<file path="src/rtl/regfile_wb_arbiter.sv">
// Two-requester write-back arbiter feeding one register-file write port.
// Round-robin or fixed priority; zero-address writes are accepted and dropped.
module regfile_wb_arbiter #(
  parameter int unsigned FIXED_PRIO = 0
) (
  input  logic        clk,
  input  logic        rst,
  input  logic        req0_valid,
  input  logic [4:0]  req0_addr,
  input  logic [31:0] req0_data,
  output logic        req0_ready,
  input  logic        req1_valid,
  input  logic [4:0]  req1_addr,
  input  logic [31:0] req1_data,
  output logic        req1_ready,
  output logic        we,
  output logic [4:0]  wAddr,
  output logic [31:0] wData,
  input  logic [4:0]  rd_addr,
  output logic        rd_pending,
  output logic [15:0] wr_cnt
);

  typedef enum logic {
    LAST_REQ0 = 1'b0,
    LAST_REQ1 = 1'b1
  } last_e;

  last_e       last_q, last_d;
  logic        we_q, we_d;
  logic [4:0]  waddr_q, waddr_d;
  logic [31:0] wdata_q, wdata_d;
  logic [15:0] wr_cnt_q, wr_cnt_d;

  logic        grant0, grant1, xfer;
  logic [4:0]  sel_addr;
  logic [31:0] sel_data;

  always_comb begin
    grant0 = 1'b0;
    grant1 = 1'b0;
    // Grants are masked during reset so no transfer can occur on a reset edge.
    if (!rst) begin
      if (req0_valid && req1_valid) begin
        if (FIXED_PRIO != 0 || last_q == LAST_REQ1) grant0 = 1'b1;
        else                                        grant1 = 1'b1;
      end else begin
        grant0 = req0_valid;
        grant1 = req1_valid;
      end
    end

    xfer     = grant0 | grant1;
    sel_addr = grant1 ? req1_addr : req0_addr;
    sel_data = grant1 ? req1_data : req0_data;

    last_d = last_q;
    if (grant0) last_d = LAST_REQ0;
    if (grant1) last_d = LAST_REQ1;

    we_d     = xfer && (sel_addr != '0);
    waddr_d  = we_d ? sel_addr : waddr_q;
    wdata_d  = we_d ? sel_data : wdata_q;
    wr_cnt_d = wr_cnt_q + {15'd0, we_q};
  end

  always_ff @(posedge clk or posedge rst) begin
    if (rst) begin
      last_q   <= LAST_REQ1;
      we_q     <= 1'b0;
      waddr_q  <= '0;
      wdata_q  <= '0;
      wr_cnt_q <= '0;
    end else begin
      last_q   <= last_d;
      we_q     <= we_d;
      waddr_q  <= waddr_d;
      wdata_q  <= wdata_d;
      wr_cnt_q <= wr_cnt_d;
    end
  end

  always_comb begin
    rd_pending = 1'b0;
    if (rd_addr != '0) begin
      rd_pending = (req0_valid && (req0_addr == rd_addr)) ||
                   (req1_valid && (req1_addr == rd_addr)) ||
                   (we_q && (waddr_q == rd_addr));
    end
  end

  assign req0_ready = grant0;
  assign req1_ready = grant1;
  assign we         = we_q;
  assign wAddr      = waddr_q;
  assign wData      = wdata_q;
  assign wr_cnt     = wr_cnt_q;

endmodule

</file>
<file path="config.mk">
export PLATFORM = ihp-sg13g2
export DESIGN_NAME = regfile_wb_arbiter
export DESIGN_NICKNAME = d
export VERILOG_FILES = /design/src/rtl/regfile_wb_arbiter.sv
export SDC_FILE = /design/constraint.sdc
export NUM_CORES = 1
export LEC_CHECK = 0
export BUFFER_PORTS_ARGS = -buffer_cell sg13g2_buf_2
export CORE_ASPECT_RATIO = 0.5
export CORE_MARGIN = 35
export CORE_UTILIZATION = 25
export CTS_CLUSTER_DIAMETER = 60
export DETAILED_ROUTE_END_ITERATION = 7
export PLACE_DENSITY_LB_ADDON = 0.12
export SYNTH_ARGS = -nofsm -noshare
export SYNTH_HDL_FRONTEND = slang
export SYNTH_SLANG_ARGS = --single-unit
export TNS_END_PERCENT = 1
</file>
<file path="constraint.sdc">
create_clock -name clk -period 1.3 [get_ports clk]
set_input_delay 0.195 -clock clk [delete_from_list [all_inputs] [get_ports clk]]
set_output_delay 0.195 -clock clk [all_outputs]
set_load 0.05 [all_outputs]
</file>
==> flow_metrics.env, run 1 <==
export IMPL_worstMarginPinSlew_ns=0.2448
export IMPL_clockBufferDepth=2
export IMPL_drc=0
export IMPL_antenna_found_initial=0
export IMPL_fanout_violations=0
export IMPL_timing_reg2reg_setup_slack_ns=0.1
export IMPL_synth_area_leader_cell="dfrbpq_1"
export IMPL_swShare_pct=28.51
export IMPL_r2r_start="last_q$_DFFE_PP1P_"
export IMPL_synth_most_common_cell="mux2_1"
export IMPL_synth_cell_types=23
export IMPL_end_kind="flip-flop"
export IMPL_r2r_end="wData[26]$_DFFE_PP0P_"
export IMPL_finalSetupViolCount=0
export IMPL_reg2regPathDepth=7
export IMPL_placementRows=25
export IMPL_internal_power_w=0.003859
export IMPL_worst_slack_ns=0.09992
export IMPL_holdPathEnd="wAddr[0]$_DFFE_PP0P_"
export IMPL_skew_ns=0.003431
export IMPL_syn_inst=217
export IMPL_finalNetCount=467
export IMPL_clk_pin_slew_ns=0.03
export IMPL_h_tree_depth=3
export IMPL_avgRoutedWirePerCell_microns=38.21
export IMPL_core_sq_um=19010
export IMPL_powerDensity_nw_per_um2=802.2
export IMPL_place_congestion=0.5076
export IMPL_ios=140
export IMPL_crit_fanout=8
export IMPL_place_ws_ns=0.04202
export IMPL_fin_crit_sh_pct=92.31
export IMPL_routed_wl_microns=14630
export IMPL_ant_nets=0
export IMPL_synth_top_cells_by_count="72 x mux2_1, 55 x dfrbpq_1, 18 x xor2_1, 13 x xnor2_1, 8 x nand3_1"
export IMPL_grt_max_degree=9
export IMPL_path_class="flip-flop to flip-flop"
export IMPL_timing_hold_ws_ns=0.2392
export IMPL_grt_first_pass_wirelength_microns=20500
export IMPL_p_seq_share_pct=53.8
export IMPL_tns_ns=0
export IMPL_worstHoldStart="rst"
export IMPL_min_period_ns=1.200
export IMPL_syn_nets=300
export IMPL_die_y_microns=170.7
export IMPL_hold_viol=0
export IMPL_holdPathStages=3
export IMPL_drv_cap=0
export IMPL_cts_tree="built"
export IMPL_synth_ff_type="dfrbpq_1"
export IMPL_p_clk_share_pct=17.1
export IMPL_die_area_sq_um=46310
export IMPL_p_sw_w=0.001539
export IMPL_area_growth_pct=32.80
export IMPL_grtUsageTotal_pct=4.132
export IMPL_rsz0062_at_grt="false"
export IMPL_grt_pass1_vias=2443
export IMPL_first_iter_violations=92
export IMPL_fmax_ghz=0.8333
export IMPL_cp_start_kind="flip-flop"
export IMPL_worstPathRequired_ns=1.36
export IMPL_avgSynthCellArea_sq_um=23.35
export IMPL_synth_area_leaders="dfrbpq_1 53%, mux2_1 26%, xor2_1 5.2%"
export IMPL_via_count=2126
export IMPL_ys_warn_count=1
export IMPL_dpl_hpwl_microns=12720
export IMPL_synth_seq_cells=55
export IMPL_relSlewSlack_pct=90.24
export IMPL_cts_sinks=55
export IMPL_p_comb_share_pct=29.1
export IMPL_die_w_microns=271.3
export IMPL_first_pass_iters=4
export IMPL_hold_class="input port to flip-flop"
export IMPL_grt_ovfl_total=0
export IMPL_viasPerCell=5.551
export IMPL_clock_root_buffer="buf_8"
export IMPL_initial_core_util_pct=26.66
export IMPL_yosysTopAreaCellShare_pct=53.17
export IMPL_cts_hold_buf=0
export IMPL_yosysSeqAreaShare_pct=53.17
export IMPL_slew_viol_final=0
export IMPL_clk_insertion_delay_late_ns=0.18
export IMPL_critPathArrivalTime_ns=1.26
export IMPL_fill_cells=1222
export IMPL_syn_area_sq_um=5068
export IMPL_port_buffers=139
export IMPL_tap_cells=0
export IMPL_run_status="finished clean"
export IMPL_n_antenna_cell=0
export IMPL_p_leak_nw=811.7
export IMPL_drive_gt1_share_pct=43.34
export IMPL_irDropWorstVdd_mv=5.941
export IMPL_cts_made_buffers=9
-- worst max-delay path: stages (launching register included) --
cell	delay [ns]
dfrbpq_1	0.20
nand2b_1	0.13
nor2b_2	0.12
buf_2	0.09
a22oi_1	0.13
buf_8	0.13
buf_2	0.13
mux2_1	0.17
-- power by group through the flow --
stage                     Clock [W]  Sequential, W  Combinational (W)
after floorplan                   0        0.00349           0.000453
after global routing        0.00101        0.00294            0.00167
after detailed placement          0        0.00293            0.00160
after CTS                  0.000960        0.00292            0.00160
after global placement            0        0.00293            0.00158
final                      0.000921        0.00291            0.00157
-- through the flow --
stage               power (W)  std cells  cell area, sq um  utilization, %
CTS                  0.005474        381              6697           35.24
global route         0.005620        383              6730           35.41
detailed placement   0.004530        371              6479           34.09
finish               0.005398        383              6730           35.41
floorplan            0.003943        217              5069               -
global placement     0.004510        371              6479           34.09
-- registers in the layout, indices dropped and copies added (netlist names) --
register  cells
last_q        1
wAddr         5
wData        32
we            1
wr_cnt       16
-- cell families after synthesis --
group,Yosys count,share of synthesized area (%)
DFF,55,53.17
xor gates and xnor gates,31,8.879
AOI/OAI and AO/OA,4,0.8227
muxes,72,25.78
buffers and inverters,13,3.437
and+or+nand+nor,42,7.913
-- timing repair --
action / in CTS / in global routing
endpoints found under the setup margin: 0 / 2
endpoints found under the hold margin: 0 / 0
gates resized for setup: 0 / 2
setup buffers: 0 / 2
-- layer usage --
metal	track usage (%)	routed length, microns	vias to the layer above
Metal5	0	0	-
Metal4	0.1580	157	0
Metal3	5.251	4926	19
Metal2	11.88	9548	968
Metal1	-	-	1139
-- placed cells by master, fill, tap and decap left out, drive strengths merged --
cell,count
mux2,72
a21o,1
nor2,3
dfrbpq,55
xor2,18
a21oi,1
nand2,7
xnor2,13
nor4,7
nor3,2
and2,1
o21ai,1
buf,174
nand2b,6
inv,5
nand3,8
nand4,6
a22oi,1
nor2b,2
-- worst max path at each step --
stage | from | to | slack, ns | depth (start not counted)
after floorplan | rst | wData[10]$_DFFE_PP0P_ | 0.01 | 6
after global placement | req1_addr[3] | wData[2]$_DFFE_PP0P_ | 0.05 | 7
after detailed placement | req0_addr[3] | wData[5]$_DFFE_PP0P_ | 0.04 | 7
after CTS | last_q$_DFFE_PP1P_ | req1_ready | 0.006 | 5
after global routing | last_q$_DFFE_PP1P_ | wData[4]$_DFFE_PP0P_ | 0.03 | 7
final | last_q$_DFFE_PP1P_ | wData[26]$_DFFE_PP0P_ | 0.1 | 7
-- final cells by class --
type,count,area [sq um],share of cell area [%]
flip-flops and latches,55,2694,40.04
multi-input cells,149,2210,32.84
repair buffers,165,1584,23.54
clock buffers,9,212.3,3.154
inverters,4,23.59,0.3505
clock inverters,1,5.443,0.08088
No activity file was read; power rests on OpenSTA's default activity.
==> run 2, diff against run 1 <==
--- a/config.mk
+++ b/config.mk
@@ -6,6 +6,8 @@
 export NUM_CORES = 1
 export LEC_CHECK = 0
 export BUFFER_PORTS_ARGS = -buffer_cell sg13g2_buf_2
+export CELL_PAD_IN_SITES_DETAIL_PLACEMENT = 2
+export CELL_PAD_IN_SITES_GLOBAL_PLACEMENT = 2
 export CORE_ASPECT_RATIO = 0.5
 export CORE_MARGIN = 35
 export CORE_UTILIZATION = 25
==> run 2 against run 1 <==
  * Routed wire length rose by 5.8%
  * Utilization is 0.20 points lower
  * Cell count fell by 1.0%
  * Global-route usage up 0.26 points
  * Highest routed layer is now Metal3
  * Clock power shrank 1%
  * Design area decreased by 0.57%
  * Non-clock buffer count decreased by 4
==> flow_metrics.env, run 2 (same netlist as run 1, synthesis figures left out) <==
export IMPL_p_clk_share_pct=16.9
export IMPL_min_period_ns=1.202
export IMPL_drive_gt1_share_pct=43.80
export IMPL_finalSetupViolCount=0
export IMPL_viasPerCell=5.625
export IMPL_core_sq_um=19010
export IMPL_fin_crit_sh_pct=92.46
export IMPL_r2r_start="last_q$_DFFE_PP1P_"
export IMPL_hold_class="input port to flip-flop"
export IMPL_hold_viol=0
export IMPL_critical_path_startpoint="last_q$_DFFE_PP1P_"
export IMPL_tap_cells=0
export IMPL_routed_wl_microns=15490
export IMPL_clk_pin_slew_ns=0.03
export IMPL_clk_insertion_delay_late_ns=0.17
export IMPL_finalNetCount=463
export IMPL_ios=140
export IMPL_internal_power_w=0.003855
export IMPL_worstMarginPinSlew_ns=0.2224
export IMPL_total_power_w=0.005405
export IMPL_die_y_microns=170.7
export IMPL_p_seq_share_pct=53.9
export IMPL_h_tree_depth=3
export IMPL_layout_common_cells="143 x buf_2, 72 x mux2_1, 55 x dfrbpq_1"
export IMPL_fanout_violations=0
export IMPL_p_leak_nw=802.6
export IMPL_holdPathStages=3
export IMPL_dpl_hpwl_microns=13580
export IMPL_placed_area_sq_um=6437
export IMPL_port_buffers=139
export IMPL_r2r_end="wData[18]$_DFFE_PP0P_"
export IMPL_timing_reg2reg_setup_slack_ns=0.12
export IMPL_p_sw_w=0.001549
export IMPL_ant_nets=0
export IMPL_area_growth_pct=32.04
export IMPL_cts_setup_buffers=0
export IMPL_die_area_sq_um=46310
export IMPL_swShare_pct=28.67
export IMPL_clockBufferDepth=2
export IMPL_worstHoldStart="req0_valid"
export IMPL_final_common_cell="buf_2"
export IMPL_place_inst=369
export IMPL_place_congestion=0.5243
export IMPL_grt_first_pass_wirelength_microns=21800
export IMPL_n_antenna_cell=0
export IMPL_run_status="finished clean"
export IMPL_crit_fanout=8
export IMPL_fmax_ghz=0.8320
export IMPL_irDropWorstVdd_mv=11.38
export IMPL_instances_no_fill=379
export IMPL_rsz0062_at_grt="false"
export IMPL_grt_max_degree=9
export IMPL_reg2regPathDepth=6
export IMPL_p_comb_share_pct=29.2
export IMPL_post_route_util_pct=35.21
export IMPL_end_kind="output pin"
export IMPL_antenna_found_initial=0
export IMPL_dr_wl_metal4_microns=0
export IMPL_cts_tree="built"
export IMPL_critPathArrivalTime_ns=1.01
export IMPL_initial_core_util_pct=26.66
export IMPL_drt_metal2_wl_microns=10010
export IMPL_avgRoutedWirePerCell_microns=40.86
export IMPL_wl_metal3_microns=5477
export IMPL_cts_made_buffers=9
export IMPL_grtUsageTotal_pct=4.395
export IMPL_cts_sinks=55
export IMPL_skew_ns=0.002715
export IMPL_drv_cap=0
export IMPL_relSlewSlack_pct=91.13
export IMPL_worstPathRequired_ns=1.11
export IMPL_holdPathEnd="last_q$_DFFE_PP1P_"
export IMPL_first_pass_iters=4
export IMPL_grt_ovfl_total=0
export IMPL_largest_reg_flops=32
export IMPL_placementRows=25
export IMPL_tns_ns=0
export IMPL_drc=0
export IMPL_final_design_area_no_fill_sq_um=6692
export IMPL_via_count=2132
export IMPL_slew_viol_final=0
export IMPL_powerDensity_nw_per_um2=807.7
export IMPL_cp_start_kind="flip-flop"
export IMPL_path_class="flip-flop to output pin"
export IMPL_first_iter_violations=72
export IMPL_clock_root_buffer="buf_8"
export IMPL_die_w_microns=271.3
export IMPL_grt_pass1_vias=2516
## run 2: worst max-delay path by stage
stage	endpoint
after detailed placement	wData[24]$_DFFE_PP0P_
after global placement	wData[3]$_DFFE_PP0P_
final	req1_ready
after floorplan	wData[10]$_DFFE_PP0P_
after global routing	req1_ready
after CTS	req1_ready
## run 2: layout make-up
| type | instances | area, sq um |
|---|---|---|
| Clock inverter | 1 | 5.443 |
| Multi-Input combinational cell | 149 | 2210 |
| Timing Repair Buffer | 161 | 1546 |
| Sequential cell | 55 | 2694 |
| Fill cell | 1281 | 12310 |
| Inverter | 4 | 23.59 |
| Clock buffer | 9 | 212.3 |
## run 2: critical path, stage by stage, from the launching register on
cell	delay [ns]
dfrbpq_1	0.21
nand2b_1	0.10
nor2b_2	0.17
buf_8	0.13
buf_8	0.09
buf_4	0.13
## run 2: what timing repair did
item / in CTS / in global routing
hold buffers: 0 / 0
resized for setup: 2 / 3
setup endpoints to repair: 1 / 2
## run 2: routing by layer
metal	global-route usage (%)	part of all wire [%]	vias to the layer above
Metal5	0	0	-
Metal4	0	0	0
Metal3	5.860	35	0
Metal2	12.45	65	996
Metal1	-	-	1136
## run 2: power groups by stage
stage               Clock [W]  Combinational (W)  Sequential [W]
floorplan                   0           0.000453         0.00349
global placement            0            0.00158         0.00293
detailed placement          0            0.00160         0.00294
CTS                  0.000947            0.00161         0.00292
global route          0.00100            0.00168         0.00295
finish               0.000911            0.00158         0.00292
## run 2: stage by stage
stage	setup slack, ns	hold WS [ns]
3_3_place_gp	0.03110	0.2697
5_1_grt	0.007336	0.2559
6_report	0.09807	0.2635
2_1_floorplan	0.01426	0.2802
4_1_cts	0.03139	0.2447
3_5_place_dp	0.002829	0.2789
==> run 3, diff against run 2 <==
==> constraint.sdc (replaced) <==
create_clock -name clk -period 1.33 [get_ports clk]
set_input_delay 0.1995 -clock clk [delete_from_list [all_inputs] [get_ports clk]]
set_output_delay 0.1995 -clock clk [all_outputs]
set_load 0.05 [all_outputs]
==> run 3 against run 2 <==
  * Via count rose by 0.23%
  * Sequential share of layout area down 0.055 points
  * Hold slack got worse by 0.0080 ns
  * Cell count is 0.79% higher
  * Count of clock-buffer cells in the layout stayed put
  * Power fell by 2.6%
  * Worst setup slack worse by 0.0043 ns
  * Routed wire length decreased by 0.61%
  * Clock power shrank 2.6%
  * Clock skew rose by 0.0016 ns
==> flow_metrics.env, run 3 (same netlist as run 1, synthesis figures left out) <==
export IMPL_run_status="finished clean"
export IMPL_tns_ns=0
export IMPL_grtUsagemetal2_pct=12.31
export IMPL_first_iter_violations=80
export IMPL_cts_made_buffers=9
export IMPL_drv_cap=0
export IMPL_crit_slowest_cell="dfrbpq_1"
export IMPL_rsz0062_at_grt="false"
export IMPL_slew_viol_final=0
export IMPL_grt_use_metal3_pct=5.728
export IMPL_min_period_ns=1.236
export IMPL_first_pass_iters=4
export IMPL_finalNetCount=466
export IMPL_n_antenna_cell=0
export IMPL_critPathArrivalTime_ns=1.04
export IMPL_clock_root_buffer="buf_8"
export IMPL_reg2regPathDepth=4
export IMPL_place_congestion=0.5244
export IMPL_viasPerCell=5.594
export IMPL_ant_nets=0
export IMPL_crit_family="simple AND/OR/NAND/NOR gates"
export IMPL_p_leak_nw=802.4
export IMPL_ios=140
export IMPL_hold_class="input port to flip-flop"
export IMPL_drc=0
export IMPL_grtUsagemetal4_pct=0
export IMPL_core_sq_um=19010
export IMPL_via_count=2137
export IMPL_avgRoutedWirePerCell_microns=40.29
export IMPL_die_y_microns=170.7
export IMPL_cts_tree="built"
export IMPL_finalSetupViolCount=0
export IMPL_path_class="flip-flop to output pin"
export IMPL_fill_cells=1288
export IMPL_antenna_found_initial=0
export IMPL_worstPathRequired_ns=1.13
export IMPL_initial_core_util_pct=26.66
export IMPL_tap_cells=0
export IMPL_largest_reg_flops=32
export IMPL_final_common_cell="buf_2"
export IMPL_clockBufferDepth=2
export IMPL_path_depth=5
export IMPL_place_ws_ns=0.03111
export IMPL_cp_slowest_stage_delay_ns=0.21
export IMPL_grt_pass1_vias=2509
export IMPL_placementRows=25
export IMPL_fin_crit_sh_pct=92.95
export IMPL_cp_start_kind="flip-flop"
export IMPL_worst_slack_ns=0.09373
export IMPL_layout_common_cells="142 x buf_2, 72 x mux2_1, 55 x dfrbpq_1"
export IMPL_area_growth_pct=32.22
export IMPL_end_kind="output pin"
export IMPL_worstMarginPinSlew_ns=0.2797
export IMPL_drive_gt1_share_pct=42.93
export IMPL_port_buffers=139
export IMPL_clk_insertion_delay_late_ns=0.18
export IMPL_grt_ovfl_total=0
export IMPL_h_tree_depth=3
export IMPL_irDropWorstVdd_mv=4.695
export IMPL_hold_viol=0
export IMPL_die_area_sq_um=46310
export IMPL_routed_wl_microns=15390
export IMPL_busiest_layer="Metal2"
export IMPL_fmax_ghz=0.8089
export IMPL_clk_pin_slew_ns=0.03
export IMPL_die_w_microns=271.3
export IMPL_cts_sinks=55
export IMPL_fanout_violations=0
export IMPL_dpl_hpwl_microns=13550
export IMPL_grt_max_degree=9
export IMPL_holdPathStages=3
export IMPL_skew_ns=0.004297
export IMPL_powerDensity_nw_per_um2=785.5
export IMPL_grt_first_pass_wirelength_microns=21680
export IMPL_path_buf_inv=1
export IMPL_grtUsageTotal_pct=4.327
export IMPL_crit_chain="xor2_1, nor4_1, nand4_1, nand3_1, buf_2"
export IMPL_crit_fanout=3
export IMPL_relSlewSlack_pct=88.85
-- run 3: cell types whose count changed in the layout (fill, tap and decap cells not counted) --
cell	previous run	this run
buf_2	143	142
nor4_2	2	1
nor4_1	5	6
buf_1	8	12
-- run 3: power by group --
group          switching [W]  internal, W  total [W]
logic               0.000947     0.000580    0.00153
clock network       0.000386     0.000500   0.000887
registers           0.000162      0.00269    0.00285
total                0.00149      0.00377    0.00526
-- run 3: worst paths after layout --
kind	from	to	slack [ns]
worst max-delay path	wAddr[2]$_DFFE_PP0P_	rd_pending	0.09
worst min-delay path	req0_valid	last_q$_DFFE_PP1P_	0.26
worst max register to register	wr_cnt[0]$_DFF_PP0_	wr_cnt[15]$_DFF_PP0_	0.13
worst min register to register	wr_cnt[9]$_DFF_PP0_	wr_cnt[9]$_DFF_PP0_	0.29
max in group asynchronous	rst	wr_cnt[5]$_DFF_PP0_	0.63
min in group asynchronous	rst	last_q$_DFFE_PP1P_	0.29
-- run 3: layout make-up --
| type | count | area [sq um] | area share, % |
|---|---|---|---|
| clock inverter | 1 | 5.443 | 0.08123 |
| sequential | 55 | 2694 | 40.21 |
| multi-input combinational | 149 | 2199 | 32.82 |
| inverter | 4 | 23.59 | 0.3520 |
| clock buffer | 9 | 212.3 | 3.168 |
| timing repair buffer | 164 | 1566 | 23.37 |
-- run 3: stage by stage --
stage | std cells | instance area (sq um) | hold WS [ns] | power [W] | utilization (%)
global route | 382 | 6701 | 0.2567 | 0.005484 | 35.26
floorplan | 217 | 5069 | 0.2802 | 0.003854 | -
detailed placement | 371 | 6447 | 0.2889 | 0.004436 | 33.92
finish | 382 | 6701 | 0.2555 | 0.005263 | 35.26
CTS | 381 | 6675 | 0.2443 | 0.005353 | 35.12
global placement | 371 | 6447 | 0.2695 | 0.004405 | 33.92
-- run 3: tightest hold or removal path, delay by kind of cell --
| family | cells | cell delay [ns] |
|---|---|---|
| buffers and inverters | 1 | 0.08 |
| and+or+nand+nor | 1 | 0.06 |
| AOI/OAI and AO/OA | 1 | 0.06 |
-- run 3: layer usage --
| metal | wire length, microns | vias to the layer above |
|---|---|---|
| Metal5 | 0 | - |
| Metal4 | 20 | 0 |
| Metal3 | 5366 | 4 |
| Metal2 | 10000 | 988 |
| Metal1 | - | 1145 |
-- run 3: repair_timing --
item                       CTS  global route
setup buffers                0             1
resized for setup            2             2
pin swaps                    0             0
setup endpoints to repair    1             1
hold buffers                 0             0
